`src/rtl/tenbaset_pkg.sv`:
```
// tenbaset_pkg
// Shared constants for the 10BASE-T beacon transmitter:
//   - frame geometry (FRAME_BYTES, PREAMBLE_NIBBLES, SFD_NIBBLE)
//   - the fixed 60-byte broadcast frame ROM (byte 0 first)
//   - CRC-32 polynomial/init and a nibble-step CRC helper
//   - FRAME_FCS, the FCS of the ROM, folded at elaboration time so the
//     default build (TENBASET_CRC_EN undefined) carries no CRC hardware
//   - the transmitter state enum
package tenbaset_pkg;

    localparam int          FRAME_BYTES      = 60;
    localparam int          PREAMBLE_NIBBLES = 15;
    localparam int          FCS_NIBBLES      = 8;
    localparam logic [3:0]  PREAMBLE_NIBBLE  = 4'h5;
    localparam logic [3:0]  SFD_NIBBLE       = 4'hD;
    localparam logic [31:0] CRC_POLY         = 32'hEDB88320;
    localparam logic [31:0] CRC_INIT         = 32'hFFFFFFFF;

    typedef enum logic [2:0] {
        ST_PHY_RST  = 3'd0,
        ST_IDLE     = 3'd1,
        ST_PREAMBLE = 3'd2,
        ST_SFD      = 3'd3,
        ST_DATA     = 3'd4,
        ST_FCS      = 3'd5
    } state_t;

    // Index 0 is the first byte on the wire.
    // 14-33: IPv4 header, 10 -> 192.168.1.100 -> 255.255.255.255, UDP,
    //        total length 46, header checksum 0x78B3.
    // 34-41: UDP 1234 -> 1234, length 26, checksum unused (0).
    // 42-59: payload "TENBASET BEACON 01".
    localparam logic [0:FRAME_BYTES-1][7:0] FRAME_ROM = {
        8'hFF, 8'hFF, 8'hFF, 8'hFF, 8'hFF, 8'hFF,
        8'h00, 8'h12, 8'h34, 8'h56, 8'h78, 8'h90,
        8'h08, 8'h00,
        8'h45, 8'h00, 8'h00, 8'h2E, 8'h00, 8'h00, 8'h40, 8'h00,
        8'h40, 8'h11, 8'h78, 8'hB3, 8'hC0, 8'hA8, 8'h01, 8'h64,
        8'hFF, 8'hFF, 8'hFF, 8'hFF,
        8'h04, 8'hD2, 8'h04, 8'hD2, 8'h00, 8'h1A, 8'h00, 8'h00,
        8'h54, 8'h45, 8'h4E, 8'h42, 8'h41, 8'h53, 8'h45, 8'h54,
        8'h20, 8'h42, 8'h45, 8'h41, 8'h43, 8'h4F, 8'h4E, 8'h20,
        8'h30, 8'h31
    };

    // One nibble through the reflected CRC-32, LSB of the nibble first,
    // which is the order the bits leave the PHY.
    function automatic logic [31:0] crc32_nibble(input logic [31:0] crc,
                                                 input logic [3:0]  data);
        logic [31:0] c;
        c = crc;
        for (int i = 0; i < 4; i++) begin
            if (c[0] ^ data[i]) c = (c >> 1) ^ CRC_POLY;
            else                c = c >> 1;
        end
        return c;
    endfunction

    function automatic logic [31:0] frame_fcs_calc();
        logic [31:0] c;
        c = CRC_INIT;
        for (int i = 0; i < FRAME_BYTES; i++) begin
            c = crc32_nibble(c, FRAME_ROM[i][3:0]);
            c = crc32_nibble(c, FRAME_ROM[i][7:4]);
        end
        return ~c;
    endfunction

    // Complemented CRC of the ROM; bits [7:0] are the first FCS byte.
    localparam logic [31:0] FRAME_FCS = frame_fcs_calc();

endpackage

```
`src/rtl/tenbaset_crc32.sv`:
```
// tenbaset_crc32
// Nibble-wide Ethernet CRC-32 (reflected, init all-ones).
// Ports:
//   clk, reset : clock, asynchronous active-high reset
//   init       : load the register with all-ones (has priority over en)
//   en         : absorb one nibble from data
//   data[3:0]  : nibble in wire order (bit 0 transmitted first)
//   fcs[31:0]  : complemented register, ready to transmit low byte first
module tenbaset_crc32 (
    input  logic        clk,
    input  logic        reset,
    input  logic        init,
    input  logic        en,
    input  logic [3:0]  data,
    output logic [31:0] fcs
);
    import tenbaset_pkg::*;

    logic [31:0] crc;

    always_ff @(posedge clk or posedge reset) begin
        if (reset)     crc <= CRC_INIT;
        else if (init) crc <= CRC_INIT;
        else if (en)   crc <= crc32_nibble(crc, data);
    end

    assign fcs = ~crc;

endmodule

```
`src/rtl/tenbaset_txd.sv`:
```
// tenbaset_txd
// Free-running 10 Mb/s Ethernet beacon: holds the PHY in reset after
// reset, then sends one fixed 60-byte broadcast frame (preamble, SFD,
// data, FCS) over MII TXD/TX_EN, separated by GAP_NIBBLES idle nibbles.
// Build option: TENBASET_CRC_EN defined -> FCS from a live nibble CRC
// engine; undefined -> FCS from the package constant FRAME_FCS.
// Ports:
//   clk       : system clock (CLK_DIV clocks per MII nibble)
//   reset     : asynchronous active-high reset
//   out[3:0]  : MII TXD[3:0]
//   ctrl      : MII TX_EN
//   phy_reset : PHY reset, active-low (0 holds the PHY in reset)
//   TXD4      : TXD[4]/TX_ER, tied 0
module tenbaset_txd #(
    parameter int CLK_DIV        = 40,
    parameter int PHY_RST_CYCLES = 1000,
    parameter int GAP_NIBBLES    = 2500
) (
    input  logic       clk,
    input  logic       reset,
    output logic [3:0] out,
    output logic       ctrl,
    output logic       phy_reset,
    output logic       TXD4
);
    import tenbaset_pkg::*;

    localparam int DIV_W = (CLK_DIV > 1) ? $clog2(CLK_DIV) : 1;
    localparam int RST_W = (PHY_RST_CYCLES > 1) ? $clog2(PHY_RST_CYCLES) : 1;
    localparam int GAP_W = $clog2(GAP_NIBBLES + 1);

    state_t           state, state_n;
    logic [DIV_W-1:0] div_cnt;
    logic             strobe;
    logic [RST_W-1:0] rst_cnt, rst_cnt_n;
    logic [GAP_W-1:0] gap_cnt, gap_cnt_n;
    logic [3:0]       nib_cnt, nib_cnt_n;
    logic [5:0]       byte_idx, byte_idx_n;
    logic             nib_sel, nib_sel_n;
    logic             phy_rel;
    logic [3:0]       out_d;
    logic             ctrl_d;
    logic [7:0]       rom_byte;
    logic [31:0]      fcs;

    assign TXD4 = 1'b0;

    // The divider is parked while the PHY is in reset, so the first idle
    // gap starts on a nibble boundary aligned to phy_reset release.
    assign strobe = (div_cnt == DIV_W'(CLK_DIV - 1));

    always_ff @(posedge clk or posedge reset) begin
        if (reset)                    div_cnt <= '0;
        else if (state == ST_PHY_RST) div_cnt <= '0;
        else if (strobe)              div_cnt <= '0;
        else                          div_cnt <= div_cnt + DIV_W'(1);
    end

`ifdef TENBASET_CRC_EN
    logic crc_init;
    logic crc_en;

    // The engine absorbs each data nibble as it is loaded into the output
    // register, so the register is final by the time FCS nibble 0 loads.
    assign crc_init = (state == ST_IDLE);
    assign crc_en   = strobe && (state_n == ST_DATA);

    tenbaset_crc32 u_crc32 (
        .clk   (clk),
        .reset (reset),
        .init  (crc_init),
        .en    (crc_en),
        .data  (out_d),
        .fcs   (fcs)
    );
`else
    assign fcs = FRAME_FCS;
`endif

    always_ff @(posedge clk or posedge reset) begin
        if (reset) begin
            state     <= ST_PHY_RST;
            rst_cnt   <= '0;
            gap_cnt   <= '0;
            nib_cnt   <= '0;
            byte_idx  <= '0;
            nib_sel   <= 1'b0;
            phy_reset <= 1'b0;
            out       <= 4'h0;
            ctrl      <= 1'b0;
        end else begin
            state     <= state_n;
            rst_cnt   <= rst_cnt_n;
            gap_cnt   <= gap_cnt_n;
            nib_cnt   <= nib_cnt_n;
            byte_idx  <= byte_idx_n;
            nib_sel   <= nib_sel_n;
            phy_reset <= phy_rel;
            out       <= out_d;
            ctrl      <= ctrl_d;
        end
    end

    // Next state. The registered state describes the nibble currently on
    // the wire; every transition outside PHY_RST happens on a strobe.
    always_comb begin
        state_n    = state;
        rst_cnt_n  = rst_cnt;
        gap_cnt_n  = gap_cnt;
        nib_cnt_n  = nib_cnt;
        byte_idx_n = byte_idx;
        nib_sel_n  = nib_sel;
        phy_rel    = phy_reset;
        case (state)
            ST_PHY_RST: begin
                if (rst_cnt == RST_W'(PHY_RST_CYCLES - 1)) begin
                    state_n   = ST_IDLE;
                    gap_cnt_n = GAP_W'(GAP_NIBBLES);
                    phy_rel   = 1'b1;
                end else begin
                    rst_cnt_n = rst_cnt + RST_W'(1);
                end
            end
            ST_IDLE: begin
                if (strobe) begin
                    if (gap_cnt <= GAP_W'(1)) begin
                        state_n   = ST_PREAMBLE;
                        nib_cnt_n = 4'd0;
                    end else begin
                        gap_cnt_n = gap_cnt - GAP_W'(1);
                    end
                end
            end
            ST_PREAMBLE: begin
                if (strobe) begin
                    if (nib_cnt == 4'(PREAMBLE_NIBBLES - 1)) state_n = ST_SFD;
                    else nib_cnt_n = nib_cnt + 4'd1;
                end
            end
            ST_SFD: begin
                if (strobe) begin
                    state_n    = ST_DATA;
                    byte_idx_n = 6'd0;
                    nib_sel_n  = 1'b0;
                end
            end
            ST_DATA: begin
                if (strobe) begin
                    if (!nib_sel) begin
                        nib_sel_n = 1'b1;
                    end else if (byte_idx == 6'(FRAME_BYTES - 1)) begin
                        state_n   = ST_FCS;
                        nib_cnt_n = 4'd0;
                    end else begin
                        byte_idx_n = byte_idx + 6'd1;
                        nib_sel_n  = 1'b0;
                    end
                end
            end
            ST_FCS: begin
                if (strobe) begin
                    if (nib_cnt == 4'(FCS_NIBBLES - 1)) begin
                        state_n   = ST_IDLE;
                        gap_cnt_n = GAP_W'(GAP_NIBBLES);
                    end else begin
                        nib_cnt_n = nib_cnt + 4'd1;
                    end
                end
            end
            default: state_n = ST_PHY_RST;
        endcase
    end

    // Output decode from the next-state values, so out/ctrl are registered
    // and move on exactly the clock edge that consumes a strobe.
    always_comb begin
        out_d    = 4'h0;
        ctrl_d   = 1'b0;
        rom_byte = FRAME_ROM[byte_idx_n];
        case (state_n)
            ST_PREAMBLE: begin
                out_d  = PREAMBLE_NIBBLE;
                ctrl_d = 1'b1;
            end
            ST_SFD: begin
                out_d  = SFD_NIBBLE;
                ctrl_d = 1'b1;
            end
            ST_DATA: begin
                out_d  = nib_sel_n ? rom_byte[7:4] : rom_byte[3:0];
                ctrl_d = 1'b1;
            end
            ST_FCS: begin
                out_d  = fcs[{nib_cnt_n[2:0], 2'b00} +: 4];
                ctrl_d = 1'b1;
            end
            default: begin
                out_d  = 4'h0;
                ctrl_d = 1'b0;
            end
        endcase
    end

endmodule

```
`config.mk`:
```
export PLATFORM = ihp-sg13g2
export DESIGN_NAME = tenbaset_txd
export DESIGN_NICKNAME = d
export VERILOG_FILES = /design/src/rtl/tenbaset_pkg.sv /design/src/rtl/tenbaset_crc32.sv /design/src/rtl/tenbaset_txd.sv
export SDC_FILE = /design/constraint.sdc
export NUM_CORES = 1
export LEC_CHECK = 0
export BUFFER_PORTS_ARGS = -buffer_cell sg13g2_buf_2
export CAP_MARGIN = 40
export CELL_PAD_IN_SITES_DETAIL_PLACEMENT = 1
export CELL_PAD_IN_SITES_GLOBAL_PLACEMENT = 1
export CORE_MARGIN = 18
export CORE_UTILIZATION = 53
export CTS_CLUSTER_DIAMETER = 120
export DETAILED_ROUTE_END_ITERATION = 10
export PLACE_DENSITY = 0.84
export SLEW_MARGIN = 0
export SYNTH_ARGS = -nofsm -noshare
export SYNTH_HDL_FRONTEND = slang
export SYNTH_SLANG_ARGS = --single-unit
```
`constraint.sdc`:
```
create_clock -name clk -period 5.6 [get_ports clk]
set_clock_uncertainty 0.1 [all_clocks]
set_input_delay 0.28 -clock clk [delete_from_list [all_inputs] [get_ports clk]]
set_output_delay 0.28 -clock clk [all_outputs]
set_load 0.05 [all_outputs]
```
==> results of run 1 <==
## registers in the layout (all words and copies together), names as in the netlist
name       count
nib_sel        1
rst_cnt       10
gap_cnt       12
phy_reset      1
nib_cnt        4
ctrl           1
byte_idx       6
out            4
div_cnt        6
state          3
## critical path, delay by kind of cell (launching register included)
kind / cells / cell delay [ns]
flops: 1 / 0.23
simple gates: 5 / 0.92
compound gates: 4 / 0.54
buf+inv: 3 / 0.63
## routing by layer
layer,vias up,GRT usage [%]
Metal1,1608,-
Metal4,0,0.114
Metal3,101,11.7
Metal5,-,0
Metal2,1483,23.9
## per-stage QoR
stage	instances	instance area [um^2]	total power, W	setup WS, ns	util [%]
floorplan	441	6130	0.000470	3.83	-
global placement	446	6090	0.000471	3.29	53.7
detailed placement	446	6090	0.000471	3.10	53.7
CTS	455	6220	0.000599	3.09	54.9
global route	455	6220	0.000611	2.86	54.9
finish	455	6220	0.000595	3.04	54.9
## report_power, final
group / total (W) / switching (W) / internal (W)
Clock: 0.000130 / 0.0000702 / 0.0000591
Combinational: 0.00000619 / 0.00000521 / 0.000000939
Sequential: 0.000459 / 0 / 0.000459
Total: 0.000595 / 0.0000755 / 0.000519
## kinds of logic (layout without fill, tap and decap cells)
kind of cell,count (synthesis),after routing
other,1,1
XOR/XNOR,16,16
AO/OA/AOI/OAI,104,104
flip-flops,48,48
AND/OR/NAND/NOR,212,212
buffers and inverters,54,68
multiplexers,6,6
## layout make-up
| cell class | instances | area share (%) |
|---|---|---|
| Multi-Input combinational cell | 338 | 53.4 |
| Clock buffer | 9 | 2.10 |
| Timing Repair Buffer | 39 | 4.76 |
| Tie cell | 1 | 0.117 |
| Sequential cell | 48 | 37.8 |
| Inverter | 20 | 1.78 |
## placed cells by master, fill, tap and decap left out, drive strengths merged, types with 6 or more instances in the layout
master,instances
nor2,40
nand3,31
and2,14
nand2,32
nor2b,10
mux2,6
a221oi,8
nand2b,20
nand4,14
and3,10
dfrbpq,48
buf,48
xnor2,12
nor4,9
a21o,9
nor3,14
or2,9
a21oi,34
o21ai,42
inv,20
a22oi,11
## final timing paths
| check | from | endpoint | slack, ns | depth (start not counted) |
|---|---|---|---|---|
| setup / recovery | div_cnt[0] | out[0] | 3.04 | 12 |
| hold / removal | rst_cnt[2] | rst_cnt[2] | 0.19 | 1 |
| setup reg to reg | div_cnt[0] | out[0] | 3.04 | 12 |
| hold reg to reg | rst_cnt[2] | rst_cnt[2] | 0.19 | 1 |
| max in group asynchronous | reset | out[0] | 4.46 | 5 |
| min in group asynchronous | reset | phy_reset | 0.22 | 2 |
==> results.sh, run 1 <==
export IMPL_route_metal4_wl_um=778
export IMPL_die_w_um=144
export IMPL_viasPerCell=7.02
export IMPL_required_ns=5.60
export IMPL_register_area_um2=2350
export IMPL_avgSynthCellArea_um2=13.9
export IMPL_syn_inst=441
export IMPL_worstMarginPinSlew_ns=0.538
export IMPL_grt_pass1_vias=3180
export IMPL_finalSetupViolations=0
export IMPL_cts_buffer_depth=2
export IMPL_fin_crit_sh_pct=45.6
export IMPL_route_detailed_drc=0
export IMPL_yosysMostFrequentCell="dfrbpq_1"
export IMPL_dieHeight_um=144
export IMPL_yosys_area_share_simple_pct=31.5
export IMPL_syn_nets=443
export IMPL_num_vias=3192
export IMPL_cp_common_cell="buf_1"
export IMPL_synth_top_cell_by_area="dfrbpq_1"
export IMPL_whs_ns=0.194
export IMPL_cp_end_kind="flip-flop"
export IMPL_ys_seq_area_share_pct=38.4
export IMPL_numCtsBuffers=9
export IMPL_core_um2=11300
export IMPL_rows=28
export IMPL_arrival_ns=2.56
export IMPL_synth_distinct_cells=35
export IMPL_crit_fanout=8
export IMPL_multi_input_area_um2=3320
export IMPL_cp_slowest_stage_delay_ns=0.30
export IMPL_final_hold_viol_count=0
export IMPL_drt_iter0_drc=296
export IMPL_critPathLaunchType="flip-flop"
export IMPL_cts_repair_resized=0
export IMPL_syn_area_um2=6130
export IMPL_wl_metal3_um=4730
export IMPL_fillers=810
export IMPL_hpwl_um=9560
export IMPL_clk_pin_slew_worst_paths_ns=0.05
export IMPL_cts_setup_buffers=0
export IMPL_clock_sinks=48
export IMPL_finalMaxSlewViolations=0
export IMPL_drive_above_1_share_pct=5.05
export IMPL_synth_area_top_cells="dfrbpq_1 (38%), o21ai_1 (6.2%), a21oi_1 (4.7%)"
export IMPL_irDropWorstVdd_uv=1330
export IMPL_io_pins=9
export IMPL_synth_common_cells="dfrbpq_1 (48), o21ai_1 (42), nor2_1 (39)"
export IMPL_drv_fanout=0
export IMPL_final_nets=459
export IMPL_grt_overflow_total=0
export IMPL_cpMaxStageDelayCell="nor3_2"
export IMPL_p_leak_nw=295
export IMPL_clk_latency_ns=0.23
export IMPL_num_antenna_cells=0
export IMPL_synth_compound_area_share_pct=17.1
export IMPL_n_tap_cell=0
export IMPL_wl_metal2_um=6620
export IMPL_hold_buffers=0
export IMPL_ys_flop_type="dfrbpq_1"
export IMPL_portBuffers=7
export IMPL_start_util_pct=54.1
export IMPL_synthToLayoutAreaGrowth_pct=1.48
export IMPL_track_usage_pct=8.58
export IMPL_critical_path_class="reg2reg"
export IMPL_max_slew_margin_pct=78.5
export IMPL_maxCapViolCount=0
export IMPL_place_congestion=0.491
export IMPL_root_buffer="buf_4"
export IMPL_powerDensity_nw_per_um2=95.7
export IMPL_cts_tree="done"
export IMPL_min_path_type="reg2reg"
export IMPL_max_freq_ghz=0.391
export IMPL_wl_um=12100
export IMPL_synth_xor_area_share_pct=3.79
export IMPL_status="finished clean"
export IMPL_rsz0062_at_grt="false"
export IMPL_dieArea_um2=20600
export IMPL_postRouteAntennaNets=0
export IMPL_yosysWarnings=1
export IMPL_grt_antenna_before_repair=0
export IMPL_synth_mux_area_share_pct=1.78
export IMPL_dr_pass1_iters=4
export IMPL_grt_max_degree=9
export IMPL_synth_comb_area_leader="simple AND/OR/NAND/NOR gates"
export IMPL_htreeDepth=3
export IMPL_routedWlPerCell_um=26.7
export IMPL_synth_seq_cells=48
export IMPL_topRoutingLayerUsed="Metal4"
export IMPL_yosysTopAreaCellShare_pct=38.4
export IMPL_grt_pass1_wl_um=20200
export IMPL_worstPathCellList="nand3_1, nor3_2, buf_1, a21oi_1, a221oi_1, buf_1, buf_1, nand2_1, a221oi_1, o21ai_1, nand4_1, nand3_1"
export IMPL_fin_tns_setup_ns=0
export IMPL_final_min_clock_period_ns=2.56
Power figures use the tool's default switching activity.
==> run 2, diff against run 1 <==
- ABC_AREA: not set -> 1
- CORE_UTILIZATION: 53 -> 44
- PLACE_DENSITY: 0.84 -> 0.75
- clock period: 5.6 -> 2.1 ns (I/O delays scaled with it)
==> results.sh, run 2 <==
export IMPL_wl_metal2_um=6430
export IMPL_yosys_area_share_simple_pct=41.8
export IMPL_dieArea_um2=23500
export IMPL_clk_latency_ns=0.23
export IMPL_place_congestion=0.456
export IMPL_cp_common_cell="nand2_2"
export IMPL_status="finished clean"
export IMPL_critPathLaunchType="flip-flop"
export IMPL_worstSetupStartpoint="state[2]"
export IMPL_pre_cts_ws_ns=0.0583
export IMPL_max_freq_ghz=0.512
export IMPL_synth_distinct_cells=32
export IMPL_core_um2=13300
export IMPL_wl_um=11900
export IMPL_p_clk_share_pct=22.0
export IMPL_grt_pass1_vias=3202
export IMPL_grt_pass1_wl_um=19800
export IMPL_critPathTopFamily="simple AND/OR/NAND/NOR gates"
export IMPL_numCtsBuffers=9
export IMPL_clk_pin_slew_worst_paths_ns=0.05
export IMPL_max_slew_margin_pct=87.6
export IMPL_final_hold_viol_count=0
export IMPL_rows=30
export IMPL_min_path_type="in2async"
export IMPL_largest_register_ffs=12
export IMPL_wl_metal3_um=5020
export IMPL_hold_buffers=0
export IMPL_arrival_ns=1.97
export IMPL_synth_top_cell_by_area="dfrbpq_1"
export IMPL_start_util_pct=45.6
export IMPL_synth_compound_area_share_pct=9.04
export IMPL_cts_buffer_depth=2
export IMPL_crit_fanout=8
export IMPL_portBuffers=7
export IMPL_io_pins=9
export IMPL_synth_mux_area_share_pct=0
export IMPL_track_usage_pct=7.18
export IMPL_grt_overflow_total=0
export IMPL_drive_above_1_share_pct=16.3
export IMPL_final_common_cell="nand2_1"
export IMPL_syn_inst=474
export IMPL_reg_top3="gap_cnt (12), rst_cnt (10)"
export IMPL_synth_xor_area_share_pct=2.39
export IMPL_cp_slowest_stage_delay_ns=0.25
export IMPL_cp_end_kind="flip-flop"
export IMPL_pwr_share_seq_pct=76.9
export IMPL_syn_nets=476
export IMPL_drv_fanout=0
export IMPL_dr_pass1_iters=4
export IMPL_final_util_pct=47.6
export IMPL_drt_iter0_drc=164
export IMPL_critical_path_class="reg2reg"
export IMPL_num_vias=3162
export IMPL_avgSynthCellArea_um2=12.8
export IMPL_die_w_um=153
export IMPL_yosysTopAreaCellShare_pct=38.8
export IMPL_final_nets=513
export IMPL_irDropWorstVdd_uv=4070
export IMPL_finalSetupViolations=0
export IMPL_cts_repair_resized=0
export IMPL_num_antenna_cells=0
export IMPL_reg2reg_from="state[2]"
export IMPL_syn_area_um2=6060
export IMPL_cts_setup_buffers=0
export IMPL_root_buffer="buf_4"
export IMPL_required_ns=2.12
export IMPL_maxCapViolCount=0
export IMPL_worstPathCellList="inv_2, nor3_2, nand2_2, nor2b_2, nand2_2, nand2_2, buf_2, buf_1, nand2_1, nand2_2, nand3_1, nand2_1, nor2b_2, nor2b_2, nand2_2, nand2_2"
export IMPL_final_min_clock_period_ns=1.95
export IMPL_grt_max_degree=9
export IMPL_routedWlPerCell_um=23.4
export IMPL_yosysMostFrequentCell="nand2_1"
export IMPL_largest_register="gap_cnt"
export IMPL_total_power_w=0.00159
export IMPL_powerDensity_nw_per_um2=252
export IMPL_ys_flop_type="dfrbpq_1"
export IMPL_hpwl_um=9670
export IMPL_ys_seq_area_share_pct=38.8
export IMPL_fin_tns_setup_ns=0
export IMPL_swShare_pct=13.0
export IMPL_switching_power_w=0.000208
export IMPL_worst_slack_ns=0.148
export IMPL_worstMarginPinSlew_ns=0.312
export IMPL_synth_common_cells="nand2_1 (99), nor2_1 (54), dfrbpq_1 (48), inv_1 (48), nand3_1 (39)"
export IMPL_synthToLayoutAreaGrowth_pct=4.19
export IMPL_yosysWarnings=1
export IMPL_cpMaxStageDelayCell="dfrbpq_1"
export IMPL_route_detailed_drc=0
export IMPL_fin_crit_sh_pct=92.9
export IMPL_cts_tree="done"
export IMPL_p_leak_nw=403
export IMPL_n_tap_cell=0
export IMPL_dieHeight_um=153
export IMPL_p_comb_share_pct=1.1
export IMPL_viasPerCell=6.21
export IMPL_grt_antenna_before_repair=0
export IMPL_synth_seq_cells=48
export IMPL_postRouteAntennaNets=0
export IMPL_finalMaxSlewViolations=0
export IMPL_path_buf_inv=3
export IMPL_layout_common_cells="nand2_1 (99), nor2_1 (54), inv_1 (48), dfrbpq_1 (48), nand3_1 (39)"
export IMPL_clock_sinks=48
export IMPL_synth_comb_area_leader="simple AND/OR/NAND/NOR gates"
export IMPL_p_int_w=0.00138
export IMPL_htreeDepth=3
export IMPL_route_metal4_wl_um=482
export IMPL_synth_area_top_cells="dfrbpq_1 (39%), nand2_1 (12%), nor2_1 (6.5%)"
[run 2: logic make-up after synthesis]
logic type | after synthesis
compound gates | 57
xor+xnor | 10
buf+inv | 65
flops | 48
other cells | 1
simple gates | 293
[run 2: final timing paths]
check	cells after the start	slack, ns	end
min in group clk	1	0.18	rst_cnt[8]
worst max register to register	16	0.15	out[2]
max in group asynchronous	4	1.28	nib_cnt[2]
worst min-delay path	2	0.05	gap_cnt[2]
worst max-delay path	16	0.15	out[2]
worst min register to register	1	0.18	rst_cnt[8]
[run 2: through the flow]
step                hold slack, ns  instances  area [um^2]
finish                      0.0475        509         6320
global route                0.0309        509         6320
CTS                         0.0355        502         6270
detailed placement           0.171        493         6130
global placement             0.169        493         6130
floorplan                    0.156        474         6060
[run 2: layer usage]
metal	global-route usage, %	share of wire, %
Metal3	10.6	42
Metal5	0	0
Metal4	0	4.0
Metal2	19.2	54
[run 2: power by group through the flow]
stage | Sequential (W) | Clock, W | Combinational, W
final | 0.00122 | 0.000351 | 0.0000171
after floorplan | 0.00124 | 0 | 0.0000106
after global placement | 0.00124 | 0 | 0.0000169
after CTS | 0.00122 | 0.000364 | 0.0000174
after global routing | 0.00122 | 0.000394 | 0.0000192
after detailed placement | 0.00124 | 0 | 0.0000172
[run 2: layout make-up]
cell class,instances,area [um^2]
sequential,48,2350
fill,1010,6970
tie,1,7.26
clock buffer,9,131
inverter,55,323
multi-input combinational,360,3230
timing repair buffer,36,278
